`src/rtl/rs232_txn_ctrl_pkg.sv`:
```
// Shared definitions for the RS232 command/response transaction controller.
// Holds state encodings, parameter defaults and the response length limit.
package rs232_txn_ctrl_pkg;

   typedef enum logic [2:0] {
      ST_IDLE    = 3'd0,
      ST_SEND    = 3'd1,
      ST_WAIT_TX = 3'd2,
      ST_RECV    = 3'd3,
      ST_DONE    = 3'd4,
      ST_FAIL    = 3'd5
   } txn_state_t;

   localparam int TIMEOUT_CYCLES_DEFAULT = 100000;
   localparam int MAX_RETRY_DEFAULT      = 3;
   localparam int MAX_RSP_LEN            = 4;
   localparam int TMO_CNT_W              = 27;

   // Lengths above the limit are treated as the limit, never as an error.
   function automatic logic [2:0] clamp_rsp_len(input logic [2:0] len);
      return (len > 3'(MAX_RSP_LEN)) ? 3'(MAX_RSP_LEN) : len;
   endfunction

endpackage

```
`src/rtl/rs232_txn_ctrl_rx_timeout.sv`:
```
// Inter-byte receive timeout: down-counter reloaded on restart or while
// disabled, saturating at zero; expired is the terminal-count compare.
module rs232_rx_timeout
   import rs232_txn_ctrl_pkg::*;
#(
   parameter int TIMEOUT_CYCLES = TIMEOUT_CYCLES_DEFAULT
) (
   input  logic clk_ref,
   input  logic rst_n,
   input  logic restart,
   input  logic enable,
   output logic expired
);

   localparam logic [TMO_CNT_W-1:0] TC_LOAD = TMO_CNT_W'(TIMEOUT_CYCLES - 1);

   logic [TMO_CNT_W-1:0] cnt;

   // Loaded value means zero cycles elapsed; terminal count is reached
   // TIMEOUT_CYCLES-1 cycles after the last restart or enable.
   always_ff @(posedge clk_ref or negedge rst_n) begin
      if (!rst_n) begin
         cnt <= TC_LOAD;
      end else if (restart || !enable) begin
         cnt <= TC_LOAD;
      end else if (cnt != '0) begin
         cnt <= cnt - TMO_CNT_W'(1);
      end
   end

   assign expired = enable && (cnt == '0);

endmodule

```
`src/rtl/rs232_txn_ctrl.sv`:
```
// RS232 transaction controller: sends one command byte, collects up to four
// response bytes, and re-sends the command on an inter-byte timeout.
//
// state      | meaning
// -----------+------------------------------------------------------------
// ST_IDLE    | ready for a request; rsp_data / retry_cnt hold last result
// ST_SEND    | wait for transmitter idle, then strobe the command byte
// ST_WAIT_TX | wait for the command byte to leave the transmitter
// ST_RECV    | shift in response bytes, watch the inter-byte timeout
// ST_DONE    | one-cycle rsp_valid pulse
// ST_FAIL    | one-cycle rsp_error pulse
module rs232_txn_ctrl
   import rs232_txn_ctrl_pkg::*;
#(
   parameter int TIMEOUT_CYCLES = TIMEOUT_CYCLES_DEFAULT,
   parameter int MAX_RETRY      = MAX_RETRY_DEFAULT
) (
   input  logic        clk_ref,
   input  logic        rst_n,
   input  logic        req_valid,
   output logic        req_ready,
   input  logic [7:0]  req_cmd,
   input  logic [2:0]  req_rsp_len,
   output logic [7:0]  tx_data,
   output logic        tx_start,
   input  logic        tx_busy,
   input  logic [7:0]  rx_data,
   input  logic        rx_valid,
   output logic [31:0] rsp_data,
   output logic        rsp_valid,
   output logic        rsp_error,
   output logic [1:0]  retry_cnt
);

   localparam logic [1:0] MAX_RETRY_L = 2'(MAX_RETRY);

   txn_state_t state;
   logic [7:0] cmd_q;
   logic [2:0] len_q;
   logic [2:0] byte_cnt;
   logic       tx_first;
   logic       tmo_expired;
   logic       in_recv;

   assign in_recv = (state == ST_RECV);

   rs232_rx_timeout #(
      .TIMEOUT_CYCLES (TIMEOUT_CYCLES)
   ) u_rx_timeout (
      .clk_ref (clk_ref),
      .rst_n   (rst_n),
      .restart (in_recv && rx_valid),
      .enable  (in_recv),
      .expired (tmo_expired)
   );

   always_ff @(posedge clk_ref or negedge rst_n) begin
      if (!rst_n) begin
         state     <= ST_IDLE;
         req_ready <= 1'b1;
         tx_data   <= 8'h00;
         tx_start  <= 1'b0;
         rsp_data  <= 32'h0;
         rsp_valid <= 1'b0;
         rsp_error <= 1'b0;
         retry_cnt <= 2'd0;
         cmd_q     <= 8'h00;
         len_q     <= 3'd0;
         byte_cnt  <= 3'd0;
         tx_first  <= 1'b0;
      end else begin
         tx_start  <= 1'b0;
         rsp_valid <= 1'b0;
         rsp_error <= 1'b0;
         case (state)
            ST_IDLE: begin
               if (req_valid) begin
                  cmd_q     <= req_cmd;
                  len_q     <= clamp_rsp_len(req_rsp_len);
                  rsp_data  <= 32'h0;
                  byte_cnt  <= 3'd0;
                  retry_cnt <= 2'd0;
                  req_ready <= 1'b0;
                  state     <= ST_SEND;
               end
            end
            ST_SEND: begin
               if (!tx_busy) begin
                  tx_start <= 1'b1;
                  tx_data  <= cmd_q;
                  tx_first <= 1'b1;
                  state    <= ST_WAIT_TX;
               end
            end
            ST_WAIT_TX: begin
               // tx_busy only rises one cycle after the strobe, so the first
               // cycle here says nothing about the transmitter.
               if (tx_first) begin
                  tx_first <= 1'b0;
               end else if (!tx_busy) begin
                  if (len_q == 3'd0) begin
                     rsp_valid <= 1'b1;
                     state     <= ST_DONE;
                  end else begin
                     state <= ST_RECV;
                  end
               end
            end
            ST_RECV: begin
               // A byte arriving on the timeout cycle takes priority.
               if (rx_valid) begin
                  rsp_data <= {rsp_data[23:0], rx_data};
                  byte_cnt <= byte_cnt + 3'd1;
                  if (byte_cnt + 3'd1 == len_q) begin
                     rsp_valid <= 1'b1;
                     state     <= ST_DONE;
                  end
               end else if (tmo_expired) begin
                  if (retry_cnt < MAX_RETRY_L) begin
                     retry_cnt <= retry_cnt + 2'd1;
                     rsp_data  <= 32'h0;
                     byte_cnt  <= 3'd0;
                     state     <= ST_SEND;
                  end else begin
                     rsp_error <= 1'b1;
                     state     <= ST_FAIL;
                  end
               end
            end
            ST_DONE, ST_FAIL: begin
               req_ready <= 1'b1;
               state     <= ST_IDLE;
            end
            default: begin
               req_ready <= 1'b1;
               state     <= ST_IDLE;
            end
         endcase
      end
   end

endmodule
```
`config.mk`:
```
export PLATFORM = ihp-sg13g2
export DESIGN_NAME = rs232_txn_ctrl
export DESIGN_NICKNAME = d
export VERILOG_FILES = /design/src/rtl/rs232_txn_ctrl_pkg.sv /design/src/rtl/rs232_txn_ctrl_rx_timeout.sv /design/src/rtl/rs232_txn_ctrl.sv
export SDC_FILE = /design/constraint.sdc
export NUM_CORES = 1
export LEC_CHECK = 0
export BUFFER_PORTS_ARGS = -buffer_cell sg13g2_buf_2
export CAP_MARGIN = 20
export CORE_MARGIN = 25
export CORE_UTILIZATION = 61
export DETAILED_ROUTE_END_ITERATION = 12
export PLACE_DENSITY = 0.87
export SETUP_SLACK_MARGIN = 0.2
export SYNTH_ARGS = -nofsm -noshare
export SYNTH_HDL_FRONTEND = slang
export SYNTH_HIERARCHICAL = 1
export SYNTH_SLANG_ARGS = --single-unit
export TNS_END_PERCENT = 1
```
`constraint.sdc`:
```
create_clock -name clk_ref -period 3 [get_ports clk_ref]
set_input_delay 0.6 -clock clk_ref [delete_from_list [all_inputs] [get_ports clk_ref]]
set_output_delay 0.6 -clock clk_ref [all_outputs]
set_load 0.02 [all_outputs]
```
==> impl_metrics.yaml, run 1 <==
outcome:
  outcome: "finished with violations"
  violations: "max-fanout violations"
place:
  placed_cell_area_um2: 8341
  place_congestion: 0.5070
  numPortBuffers: 69
  dpl.hpwl_mm: 10.69
  pre_cts_ws_ns: 0.9736
cts:
  path_clk_slew_ns: 0.03
  cts_sinks: 91
  clk_latency_ns: 0.33
  clk_root_buffer_cell: "buf_4"
  cts_tree: "done"
  cts_setup_buffers: 0
  cts_buffers: 17
  cts_max_level: 4
  cts_hold_buf: 0
  cts_resized: 0
  clockBufferDepth: 2
yosys:
  synth_area_um2: 7758
  yosysSeqAreaShare_pct: 57.47
  synth_nets: 435
  synthFlopType: "dfrbpq_1"
  postSynthAreaPerCell_um2: 18.88
  syn-instance-count: 411
  ys_ff_latch: 91
  synthDistinctLibCells: 35
  yosys_warnings: 4
die:
  start_util_pct: 63.01
  coreArea_um2: 12310
  die_width_um: 162.8
  die_area_um2: 26500
  fp.dieH_um: 162.8
  row_count: 29
  ios: 70
  nWellTaps: 0
final_layout:
  design_area_um2: 8760
  drive_above_1_share_pct: 18.76
  syn2layout_area_growth_pct: 12.91
  n_fill_cell: 530
  final_nets: 538
  antenna_cells: 0
setup_path:
  cp.arrival_ns: 2.24
  end_kind: "flop"
  path_class: "flop to flop"
  required_ns: 3.22
  reg2reg_from: "u_rx_timeout/cnt[0]$_DFFE_PN1P_"
  r2r_end: "rsp_data[1]$_DFFE_PN0P_"
  rr_worst_depth: 10
  critPathLaunchType: "flop"
  reg2reg_slack_ns: 0.97
  slowest_stage: "nand3_1"
  cpPeakStageDelay_ns: 0.28
  crit_chain: "nand3_1, nor4_2, and4_1, and2_1, a21o_1, a21oi_2, buf_1, buf_1, a22oi_1, inv_1"
  worstPathMaxFanout: 8
  cpMostUsedCell: "buf_1"
route:
  drt_wl_total_mm: 13.81
  drt-initial-drc-count: 192
  metal4WireLength_um: 769
  drtAntennaViolNets: 0
  vias: 3371
  dr_wl_metal3_mm: 5.106
  wl_metal2_mm: 7.935
  drtPass1Iterations: 4
  vias_per_cell: 6.520
  wire_per_inst_um: 26.71
  drc: 0
grt:
  grt_overflow: 0
  antenna_found_initial: 0
  grt_usage_pct: 7.224
  grt_pass1_wl_mm: 21.86
  first_global_vias: 3305
  grt_max_degree: 17
timing:
  rsz0062_at_grt: "false"
  tightest_slew_ns: 0.3435
  setup_violations: 0
  hold_viol_final: 0
  clock_skew_ns: 0.004760
  max_freq_mhz: 493.4
  fin_crit_sh_pct: 67.56
  slew_headroom_pct: 86.30
  slew_viol_final: 0
  drv_fanout: 1
  tns_ns: 0
  fin_ws_ns: 0.9733
  period_needed_ns: 2.027
  whs_ns: 0.2842
pwr:
  irDropWorstVdd_v: 0.01059
  power.total_w: 0.003888
  p_per_area_nw_per_um2: 443.8
  leakage_nw: 281.8
flow_run:
  drv_cap: 0
hold_path:
  hold_path_class: "flop to flop"
  min-delay-start: "u_rx_timeout/cnt[26]$_DFFE_PN0P_"
  hold_path_end: "u_rx_timeout/cnt[26]$_DFFE_PN0P_"
  whs_path_depth: 2
[cell usage in the layout (no fill, tap or decap), types with 2 or more instances in the layout]
master	instances
nand3b_1	3
xor2_1	2
inv_1	52
buf_2	69
nand2_1	15
and4_1	4
nor4_1	9
nor4_2	3
nand4_1	7
nand3_1	11
and3_1	3
nor3_1	10
or3_1	6
or2_1	11
or4_1	3
buf_1	33
or2_2	2
a21oi_1	22
a21o_1	5
a22oi_1	33
nor2b_1	10
nor2_1	20
buf_8	16
and2_1	10
nand2b_1	10
dfrbpq_1	91
mux2_1	27
o21ai_1	22
[cell usage after synthesis, types with 4 or more instances]
| master | number | area (um^2) |
|---|---|---|
| nand2b_1 | 10 | 90.72 |
| dfrbpq_1 | 91 | 4458 |
| nand3_1 | 11 | 99.79 |
| a21oi_1 | 22 | 199.6 |
| mux2_1 | 27 | 489.9 |
| or2_1 | 11 | 99.79 |
| buf_1 | 6 | 43.55 |
| or3_1 | 6 | 76.20 |
| nor4_1 | 9 | 97.98 |
| o21ai_1 | 22 | 199.6 |
| nand2_1 | 15 | 108.9 |
| nor3_1 | 10 | 90.72 |
| and4_1 | 4 | 58.06 |
| a22oi_1 | 33 | 358.0 |
| a21o_1 | 5 | 63.50 |
| inv_1 | 47 | 255.8 |
| nor2_1 | 20 | 145.2 |
| and2_1 | 10 | 90.72 |
| nand4_1 | 7 | 76.20 |
| nor2b_1 | 10 | 90.72 |
| buf_8 | 9 | 212.3 |
[report_power, final]
part           switching (W)  internal (W)
sequential          0.000149       0.00212
clock               0.000292      0.000407
combinational       0.000539      0.000382
[worst max path at each step]
stage                               startpoint                               end  cells past startpoint
6_report       u_rx_timeout/cnt[0]$_DFFE_PN1P_           rsp_data[1]$_DFFE_PN0P_                     10
4_1_cts        u_rx_timeout/cnt[0]$_DFFE_PN1P_          rsp_data[24]$_DFFE_PN0P_                     10
2_1_floorplan                         rx_valid  u_rx_timeout/cnt[17]$_DFFE_PN0P_                      8
3_3_place_gp   u_rx_timeout/cnt[9]$_DFFE_PN1P_          rsp_data[21]$_DFFE_PN0P_                     10
5_1_grt        u_rx_timeout/cnt[9]$_DFFE_PN1P_          rsp_data[24]$_DFFE_PN0P_                     10
3_5_place_dp   u_rx_timeout/cnt[0]$_DFFE_PN1P_          rsp_data[24]$_DFFE_PN0P_                     10
[cell families after synthesis]
kind of cell              share of synthesized area (%)
AOI/OAI and AO/OA                                 10.95
buffers and inverters                             7.181
DFF                                               57.47
xor gates and xnor gates                         0.3742
and+or+nand+nor                                   17.71
muxes                                             6.315
[registers in the layout, summed over array words and instances (netlist names)]
signal and count:
byte_cnt 3, req_ready 1, rsp_valid 1, u_rx_timeout/cnt 27, len_q 3, tx_data 8
tx_first 1, rsp_error 1, state 3, rsp_data 32, cmd_q 8, tx_start 1
retry_cnt 2
[metal layers]
metal   track usage [%]  vias up  part of all wire, %
Metal4                0        0                  5.6
Metal3            9.524      127                   37
Metal1                -     1716                    -
Metal2            20.71     1528                   57
Metal5                0        -                    0
[critical path, delay by kind of cell, from the launching register on]
kind	cells	cell delay [ns]
AOI/OAI and AO/OA	3	0.37
buffers and inverters	3	0.38
DFF	1	0.22
and+or+nand+nor	4	0.94
[final cells by class]
cell class | count | area, um^2 | area share (%)
flip-flops and latches | 91 | 4458 | 50.89
multi-input cells | 253 | 2743 | 31.32
repair buffers | 102 | 865.5 | 9.880
clock buffers | 17 | 391.9 | 4.474
inverters | 49 | 274.0 | 3.128
clock inverters | 5 | 27.22 | 0.3107
[stage by stage]
step / util, % / instances
6_report: 71.15 / 517
5_1_grt: 71.15 / 517
4_1_cts: 71.15 / 517
3_5_place_dp: 67.74 / 495
3_3_place_gp: 67.74 / 495
2_1_floorplan: - / 411
Power figures use the tool's default switching activity.
==> inputs of run 2 (changes only) <==
Settings changed: ABC_AREA from default to 1, CORE_UTILIZATION 61 to 51, PLACE_DENSITY 0.87 to 0.78.
Clock period 3 ns to 1.8 ns, I/O delays scaled along.
==> run 2 against run 1 <==
- synthesized area decreased by 2.9%
- first-iteration DRC count fell by 2.6%
- fmax is 36% higher
- power is 56% higher
- the flow still finishes with violations (max-fanout violations)
- critical path depth grew 1
- global-route usage is 0.85 points lower
- critical path type unchanged
- die area increased by 11%
- sequential cell count stayed put
- count of clock-buffer cells in the layout unchanged
- clock power increased by 67%
- critical endpoint is now retry_cnt[1]$_DFFE_PN0P_
==> impl_metrics.yaml, run 2 <==
die:
  fp.dieH_um: 171.6
  coreArea_um2: 14170
  nWellTaps: 0
  start_util_pct: 53.17
  die_width_um: 171.6
  die_area_um2: 29430
  row_count: 31
  ios: 70
route:
  vias_per_cell: 5.563
  dr_wl_metal3_mm: 6.563
  wire_per_inst_um: 23.22
  drt_wl_total_mm: 13.54
  drc: 0
  drtAntennaViolNets: 0
  wl_metal2_mm: 6.637
  metal4WireLength_um: 338
  drtPass1Iterations: 5
  vias: 3243
  drt-initial-drc-count: 187
pwr:
  p_per_area_nw_per_um2: 682.1
  leakage_nw: 384.6
  irDropWorstVdd_v: 0.01040
  power.total_w: 0.006058
grt:
  antenna_found_initial: 0
  grt_overflow: 0
  grt_pass1_wl_mm: 21.37
  first_global_vias: 3391
  grt_usage_pct: 6.374
  grt_max_degree: 17
timing:
  max_freq_mhz: 669.5
  drv_fanout: 1
  setup_violations: 0
  hold_viol_final: 0
  slew_viol_final: 0
  period_needed_ns: 1.494
  clock_skew_ns: 0.005027
  slew_headroom_pct: 90.13
  fin_crit_sh_pct: 82.98
  tns_ns: 0
  tightest_slew_ns: 0.2475
  rsz0062_at_grt: "true"
place:
  place_congestion: 0.5704
  placed_cells: 549
  numPortBuffers: 69
  dpl.hpwl_mm: 10.53
  placed_cell_area_um2: 8299
final_layout:
  largestRegisters: "rsp_data (32), u_rx_timeout/cnt (27)"
  largest-register: "rsp_data"
  largest_reg_flops: 32
  seqCellArea_um2: 4462
  final_nets: 604
  multi_input_area_um2: 2555
  final_common_cell: "dfrbpq_1"
  fin_util_pct: 62.66
  n_fill_cell: 713
  syn2layout_area_growth_pct: 17.84
  mostFrequentLayoutCells: "dfrbpq_1, buf_2, nand2_1, inv_1, o21ai_1"
  antenna_cells: 0
  design_area_um2: 8881
  fin_cells: 583
  drive_above_1_share_pct: 23.16
setup_path:
  path_class: "flop to flop"
  required_ns: 2.00
  critPathLaunchType: "flop"
  cp.arrival_ns: 1.70
  end_kind: "flop"
  worstPathMaxFanout: 4
cts:
  clk_root_buffer_cell: "buf_4"
  cts_sinks: 91
  cts_buffers: 17
  cts_max_level: 4
  clockBufferDepth: 2
  clk_latency_ns: 0.33
  cts_hold_buf: 0
  cts_tree: "done"
  path_clk_slew_ns: 0.04
yosys:
  syn-instance-count: 452
  synth_top_cell_area_share_pct: 59.15
  yosysTopAreaCell: "dfrbpq_1"
  synth_commonest_cells: "dfrbpq_1, nand2_1, inv_1, o21ai_1, nor2_1"
  synth_area_um2: 7537
  synthDistinctLibCells: 29
  ys_ff_latch: 91
  synthMostInstantiatedCell: "dfrbpq_1"
  yosys-top-cells-area: "dfrbpq_1, nand2_1, o21ai_1"
  yosysSeqAreaShare_pct: 59.15
  yosys_warnings: 4
  synthFlopType: "dfrbpq_1"
  synth_nets: 476
  postSynthAreaPerCell_um2: 16.67
hold_path:
  hold_path_class: "primary input to flop"
outcome:
  violations: "max-fanout violations"
  outcome: "finished with violations"
flow_run:
  drv_cap: 0
==> run 2: changes by cell type after synthesis, moves of 8 or more <==
cell	delta
nand2_1	+57
a22oi_1	-33
mux2_1	-25
o21ai_1	+24
nand2_2	+17
nor2_1	+16
inv_1	+14
or2_1	-11
and2_1	-9
nor3_1	+8
nor4_1	-8
xnor2_1	+8
==> run 2: what timing repair did <==
item,in CTS,in global routing
pin swaps,1,6
setup endpoints to repair,21,40
setup buffers,2,10
resized for setup,2,14
==> run 2: final cells by class <==
cell class,instances,area share (%)
sequential,91,50.23
multi-input combinational,282,28.76
timing repair buffer,121,11.85
inverter,67,4.433
clock buffer,17,4.413
clock inverter,5,0.3064
==> run 2: logic make-up (layout without fill, tap and decap cells) <==
group	after synthesis	after routing	synth area share, %
multiplexers	2	2	0.4815
flip-flops	91	91	59.15
AND/OR/NAND/NOR	197	197	22.22
AO/OA/AOI/OAI	71	71	8.546
XOR/XNOR	12	12	2.311
buffers and inverters	79	210	7.294
==> run 2: stage by stage <==
step	hold slack, ns	setup WS (ns)
CTS	0.1731	0.2309
finish	0.1865	0.3063
global placement	0.2648	0.2382
floorplan	0.2542	0.2681
global route	0.1607	0.1397
detailed placement	0.2834	0.1129
==> run 2: metal layers <==
layer	share of wire, %	vias up	track usage, %
Metal1	-	1762	-
Metal2	49	1416	14.69
Metal3	48	65	11.14
Metal4	2.5	0	0
Metal5	0	-	0
==> run 2: worst paths after layout <==
| check | startpoint | endpoint | slack [ns] | cells past startpoint |
|---|---|---|---|---|
| setup / recovery | u_rx_timeout/cnt[0]$_DFFE_PN1P_ | retry_cnt[1]$_DFFE_PN0P_ | 0.31 | 11 |
| hold / removal | rx_data[7] | rsp_data[7]$_DFFE_PN0P_ | 0.19 | 3 |
| setup reg to reg | u_rx_timeout/cnt[0]$_DFFE_PN1P_ | retry_cnt[1]$_DFFE_PN0P_ | 0.31 | 11 |
| hold reg to reg | u_rx_timeout/cnt[26]$_DFFE_PN0P_ | u_rx_timeout/cnt[26]$_DFFE_PN0P_ | 0.29 | 2 |
| max in group asynchronous | rst_n | rsp_data[1]$_DFFE_PN0P_ | 1.02 | 3 |
| min in group asynchronous | rst_n | tx_data[2]$_DFFE_PN0P_ | 0.43 | 2 |
==> run 2: report_power, final <==
part | total, W | internal, W | switching (W)
logic | 0.00137 | 0.000533 | 0.000835
registers | 0.00352 | 0.00334 | 0.000176
clock network | 0.00117 | 0.000678 | 0.000492
==> run 2: worst max-delay path, cell delays in order, from the launching register on <==
cell and delay, ns:
dfrbpq_2 0.20, nand2_2 0.07, nor2b_2 0.07, nand4_1 0.18
nor3_2 0.13, nand4_1 0.14, nor3_2 0.14, buf_2 0.11
a21oi_1 0.06, nor2b_1 0.10, nand2_1 0.09, a21oi_1 0.09
==> inputs of run 3 (changes only) <==
Settings changed: CORE_UTILIZATION 51 to 56, PLACE_DENSITY 0.78 to 0.81.
Clock period 1.8 ns to 1.4 ns, I/O delays scaled along.
==> run 3 against run 2 <==
- the flow finishes with violations (max-fanout violations, negative setup slack)
- clock skew decreased by 0.0011 ns
- non-clock buffer count decreased by 1
- via count decreased by 1.4%
- highest routed layer unchanged
- fmax increased by 6.1%
- utilization increased by 6.0 points
- critical path depth unchanged
==> impl_metrics.yaml, run 3 (synthesized netlist as in run 2, its figures left out) <==
timing:
  hold_viol_final: 0
  max_freq_mhz: 710.0
  tns_ns: -0.01592
  slew_viol_final: 0
  drv_fanout: 1
  fin_ws_ns: -0.008398
  clock_skew_ns: 0.003902
  fin_crit_sh_pct: 100.6
  setup_violations: 5
  rsz0062_at_grt: "true"
  slew_headroom_pct: 90.37
  period_needed_ns: 1.408
  tightest_slew_ns: 0.2416
die:
  coreArea_um2: 13060
  die_area_um2: 27560
  nWellTaps: 0
  fp.dieH_um: 166.0
  row_count: 30
  ios: 70
  die_width_um: 166.0
  start_util_pct: 57.69
route:
  drc: 0
  wire_per_inst_um: 22.75
  drtAntennaViolNets: 0
  drtPass1Iterations: 4
  vias: 3199
  drt-initial-drc-count: 168
  vias_per_cell: 5.497
  drt_wl_total_mm: 13.24
setup_path:
  critPathLaunchType: "flop"
  cp.arrival_ns: 1.62
  path_class: "flop to flop"
  crit_chain: "nand2_2, nor2b_2, nand4_1, nor3_2, nand4_1, nor3_2, nor2_2, nor2_2, buf_8, buf_8, o21ai_1"
  worstPathMaxFanout: 8
  cpPeakStageDelay_ns: 0.19
  required_ns: 1.61
  slowest_stage: "dfrbpq_2"
  end_kind: "flop"
grt:
  first_global_vias: 3389
  grt_overflow: 0
  grt_max_degree: 17
  antenna_found_initial: 0
  grt_pass1_wl_mm: 21.54
  grt_usage_pct: 6.706
pwr:
  sw_frac_of_total_pct: 24.58
  power_frac_comb_pct: 23.3
  p_switching_w: 0.001928
  leakage_nw: 310.8
  irDropWorstVdd_v: 0.01002
  clkPwrFrac_pct: 19.1
  p_per_area_nw_per_um2: 874.8
  p_seq_share_pct: 57.6
  p_int_w: 0.005916
cts:
  cts_max_level: 4
  cts_hold_buf: 0
  clockBufferDepth: 2
  cts_buffers: 17
  clk_root_buffer_cell: "buf_4"
  path_clk_slew_ns: 0.04
  cts_sinks: 91
  clk_latency_ns: 0.33
  cts_setup_buffers: 0
  cts_tree: "done"
final_layout:
  syn2layout_area_growth_pct: 18.97
  largestRegisters: "rsp_data (32), u_rx_timeout/cnt (27)"
  largest-register: "rsp_data"
  fin_util_pct: 68.64
  final_common_cell: "dfrbpq_1"
  final_nets: 603
  n_fill_cell: 620
  design_area_um2: 8967
  drive_above_1_share_pct: 25.60
  mostFrequentLayoutCells: "dfrbpq_1, buf_2, nand2_1, inv_1, o21ai_1"
  antenna_cells: 0
  largest_reg_flops: 32
place:
  dpl.hpwl_mm: 10.50
  pre_cts_ws_ns: -0.09908
  numPortBuffers: 69
  place_congestion: 0.4838
  placed_cell_area_um2: 8481
flow_run:
  drv_cap: 0
hold_path:
  hold_path_class: "primary input to flop"
outcome:
  violations: "max-fanout violations, negative setup slack"
  outcome: "finished with violations"
run 3: cell count changes in the layout (fill, tap and decap cells not counted), moves of 2 or more:
cell / change
nor2_2: +4
dfrbpq_1: -3
buf_4: +2
nor2_1: -4
dfrbpq_2: +3
buf_1: -6
buf_8: +3
run 3: final timing paths:
| kind | from | to | slack (ns) | cells past startpoint |
|---|---|---|---|---|
| setup / recovery | u_rx_timeout/cnt[1]$_DFFE_PN1P_ | rsp_data[11]$_DFFE_PN0P_ | -0.008 | 11 |
| hold reg to reg | cmd_q[4]$_DFFE_PN0P_ | cmd_q[4]$_DFFE_PN0P_ | 0.29 | 2 |
| max in group asynchronous | rst_n | rsp_data[1]$_DFFE_PN0P_ | 0.76 | 3 |
| setup reg to reg | u_rx_timeout/cnt[1]$_DFFE_PN1P_ | rsp_data[11]$_DFFE_PN0P_ | -0.008 | 11 |
| min in group asynchronous | rst_n | req_ready$_DFFE_PN1P_ | 0.26 | 2 |
| hold / removal | rx_data[6] | rsp_data[6]$_DFFE_PN0P_ | 0.12 | 3 |
run 3: final cells by class:
cell class / instances / area [um^2] / area share, %
clock buffer: 17 / 391.9 / 4.371
clock inverter: 5 / 27.22 / 0.3035
inverter: 67 / 393.7 / 4.391
multi-input combinational: 282 / 2578 / 28.75
sequential: 91 / 4467 / 49.82
timing repair buffer: 120 / 1109 / 12.36
run 3: power by group through the flow:
stage          Sequential, W  Combinational [W]  Clock, W
2_1_floorplan        0.00469           0.000945         0
3_3_place_gp         0.00454            0.00175         0
3_5_place_dp         0.00455            0.00180         0
4_1_cts              0.00452            0.00185   0.00153
5_1_grt              0.00456            0.00203   0.00164
6_report             0.00452            0.00183   0.00150
run 3: per-stage QoR:
stage / total power [W] / std cells / hold slack [ns]
after floorplan: 0.005638 / 452 / 0.2542
after global placement: 0.006288 / 560 / 0.2635
after detailed placement: 0.006347 / 560 / 0.2840
after CTS: 0.007897 / 582 / 0.09666
after global routing: 0.008234 / 582 / 0.07076
final: 0.007844 / 582 / 0.1159
run 3: timing repair:
item	in CTS	in global routing
pin swaps	7	3
gates resized for setup	10	7
endpoints found under the setup margin	65	68
run 3: metal layers:
metal / wire length (um) / global-route usage, % / part of all wire [%]
Metal5: 0 / 0 / 0
Metal4: 340 / 0 / 2.6
Metal2: 7848 / 18.48 / 59
Metal3: 5051 / 9.387 / 38
run 3: critical path: cells and delay by family (launching register included):
kind | cells | cell delay (ns)
buffers and inverters | 2 | 0.20
flip-flops | 1 | 0.19
AO/OA/AOI/OAI | 1 | 0.06
AND/OR/NAND/NOR | 8 | 0.84
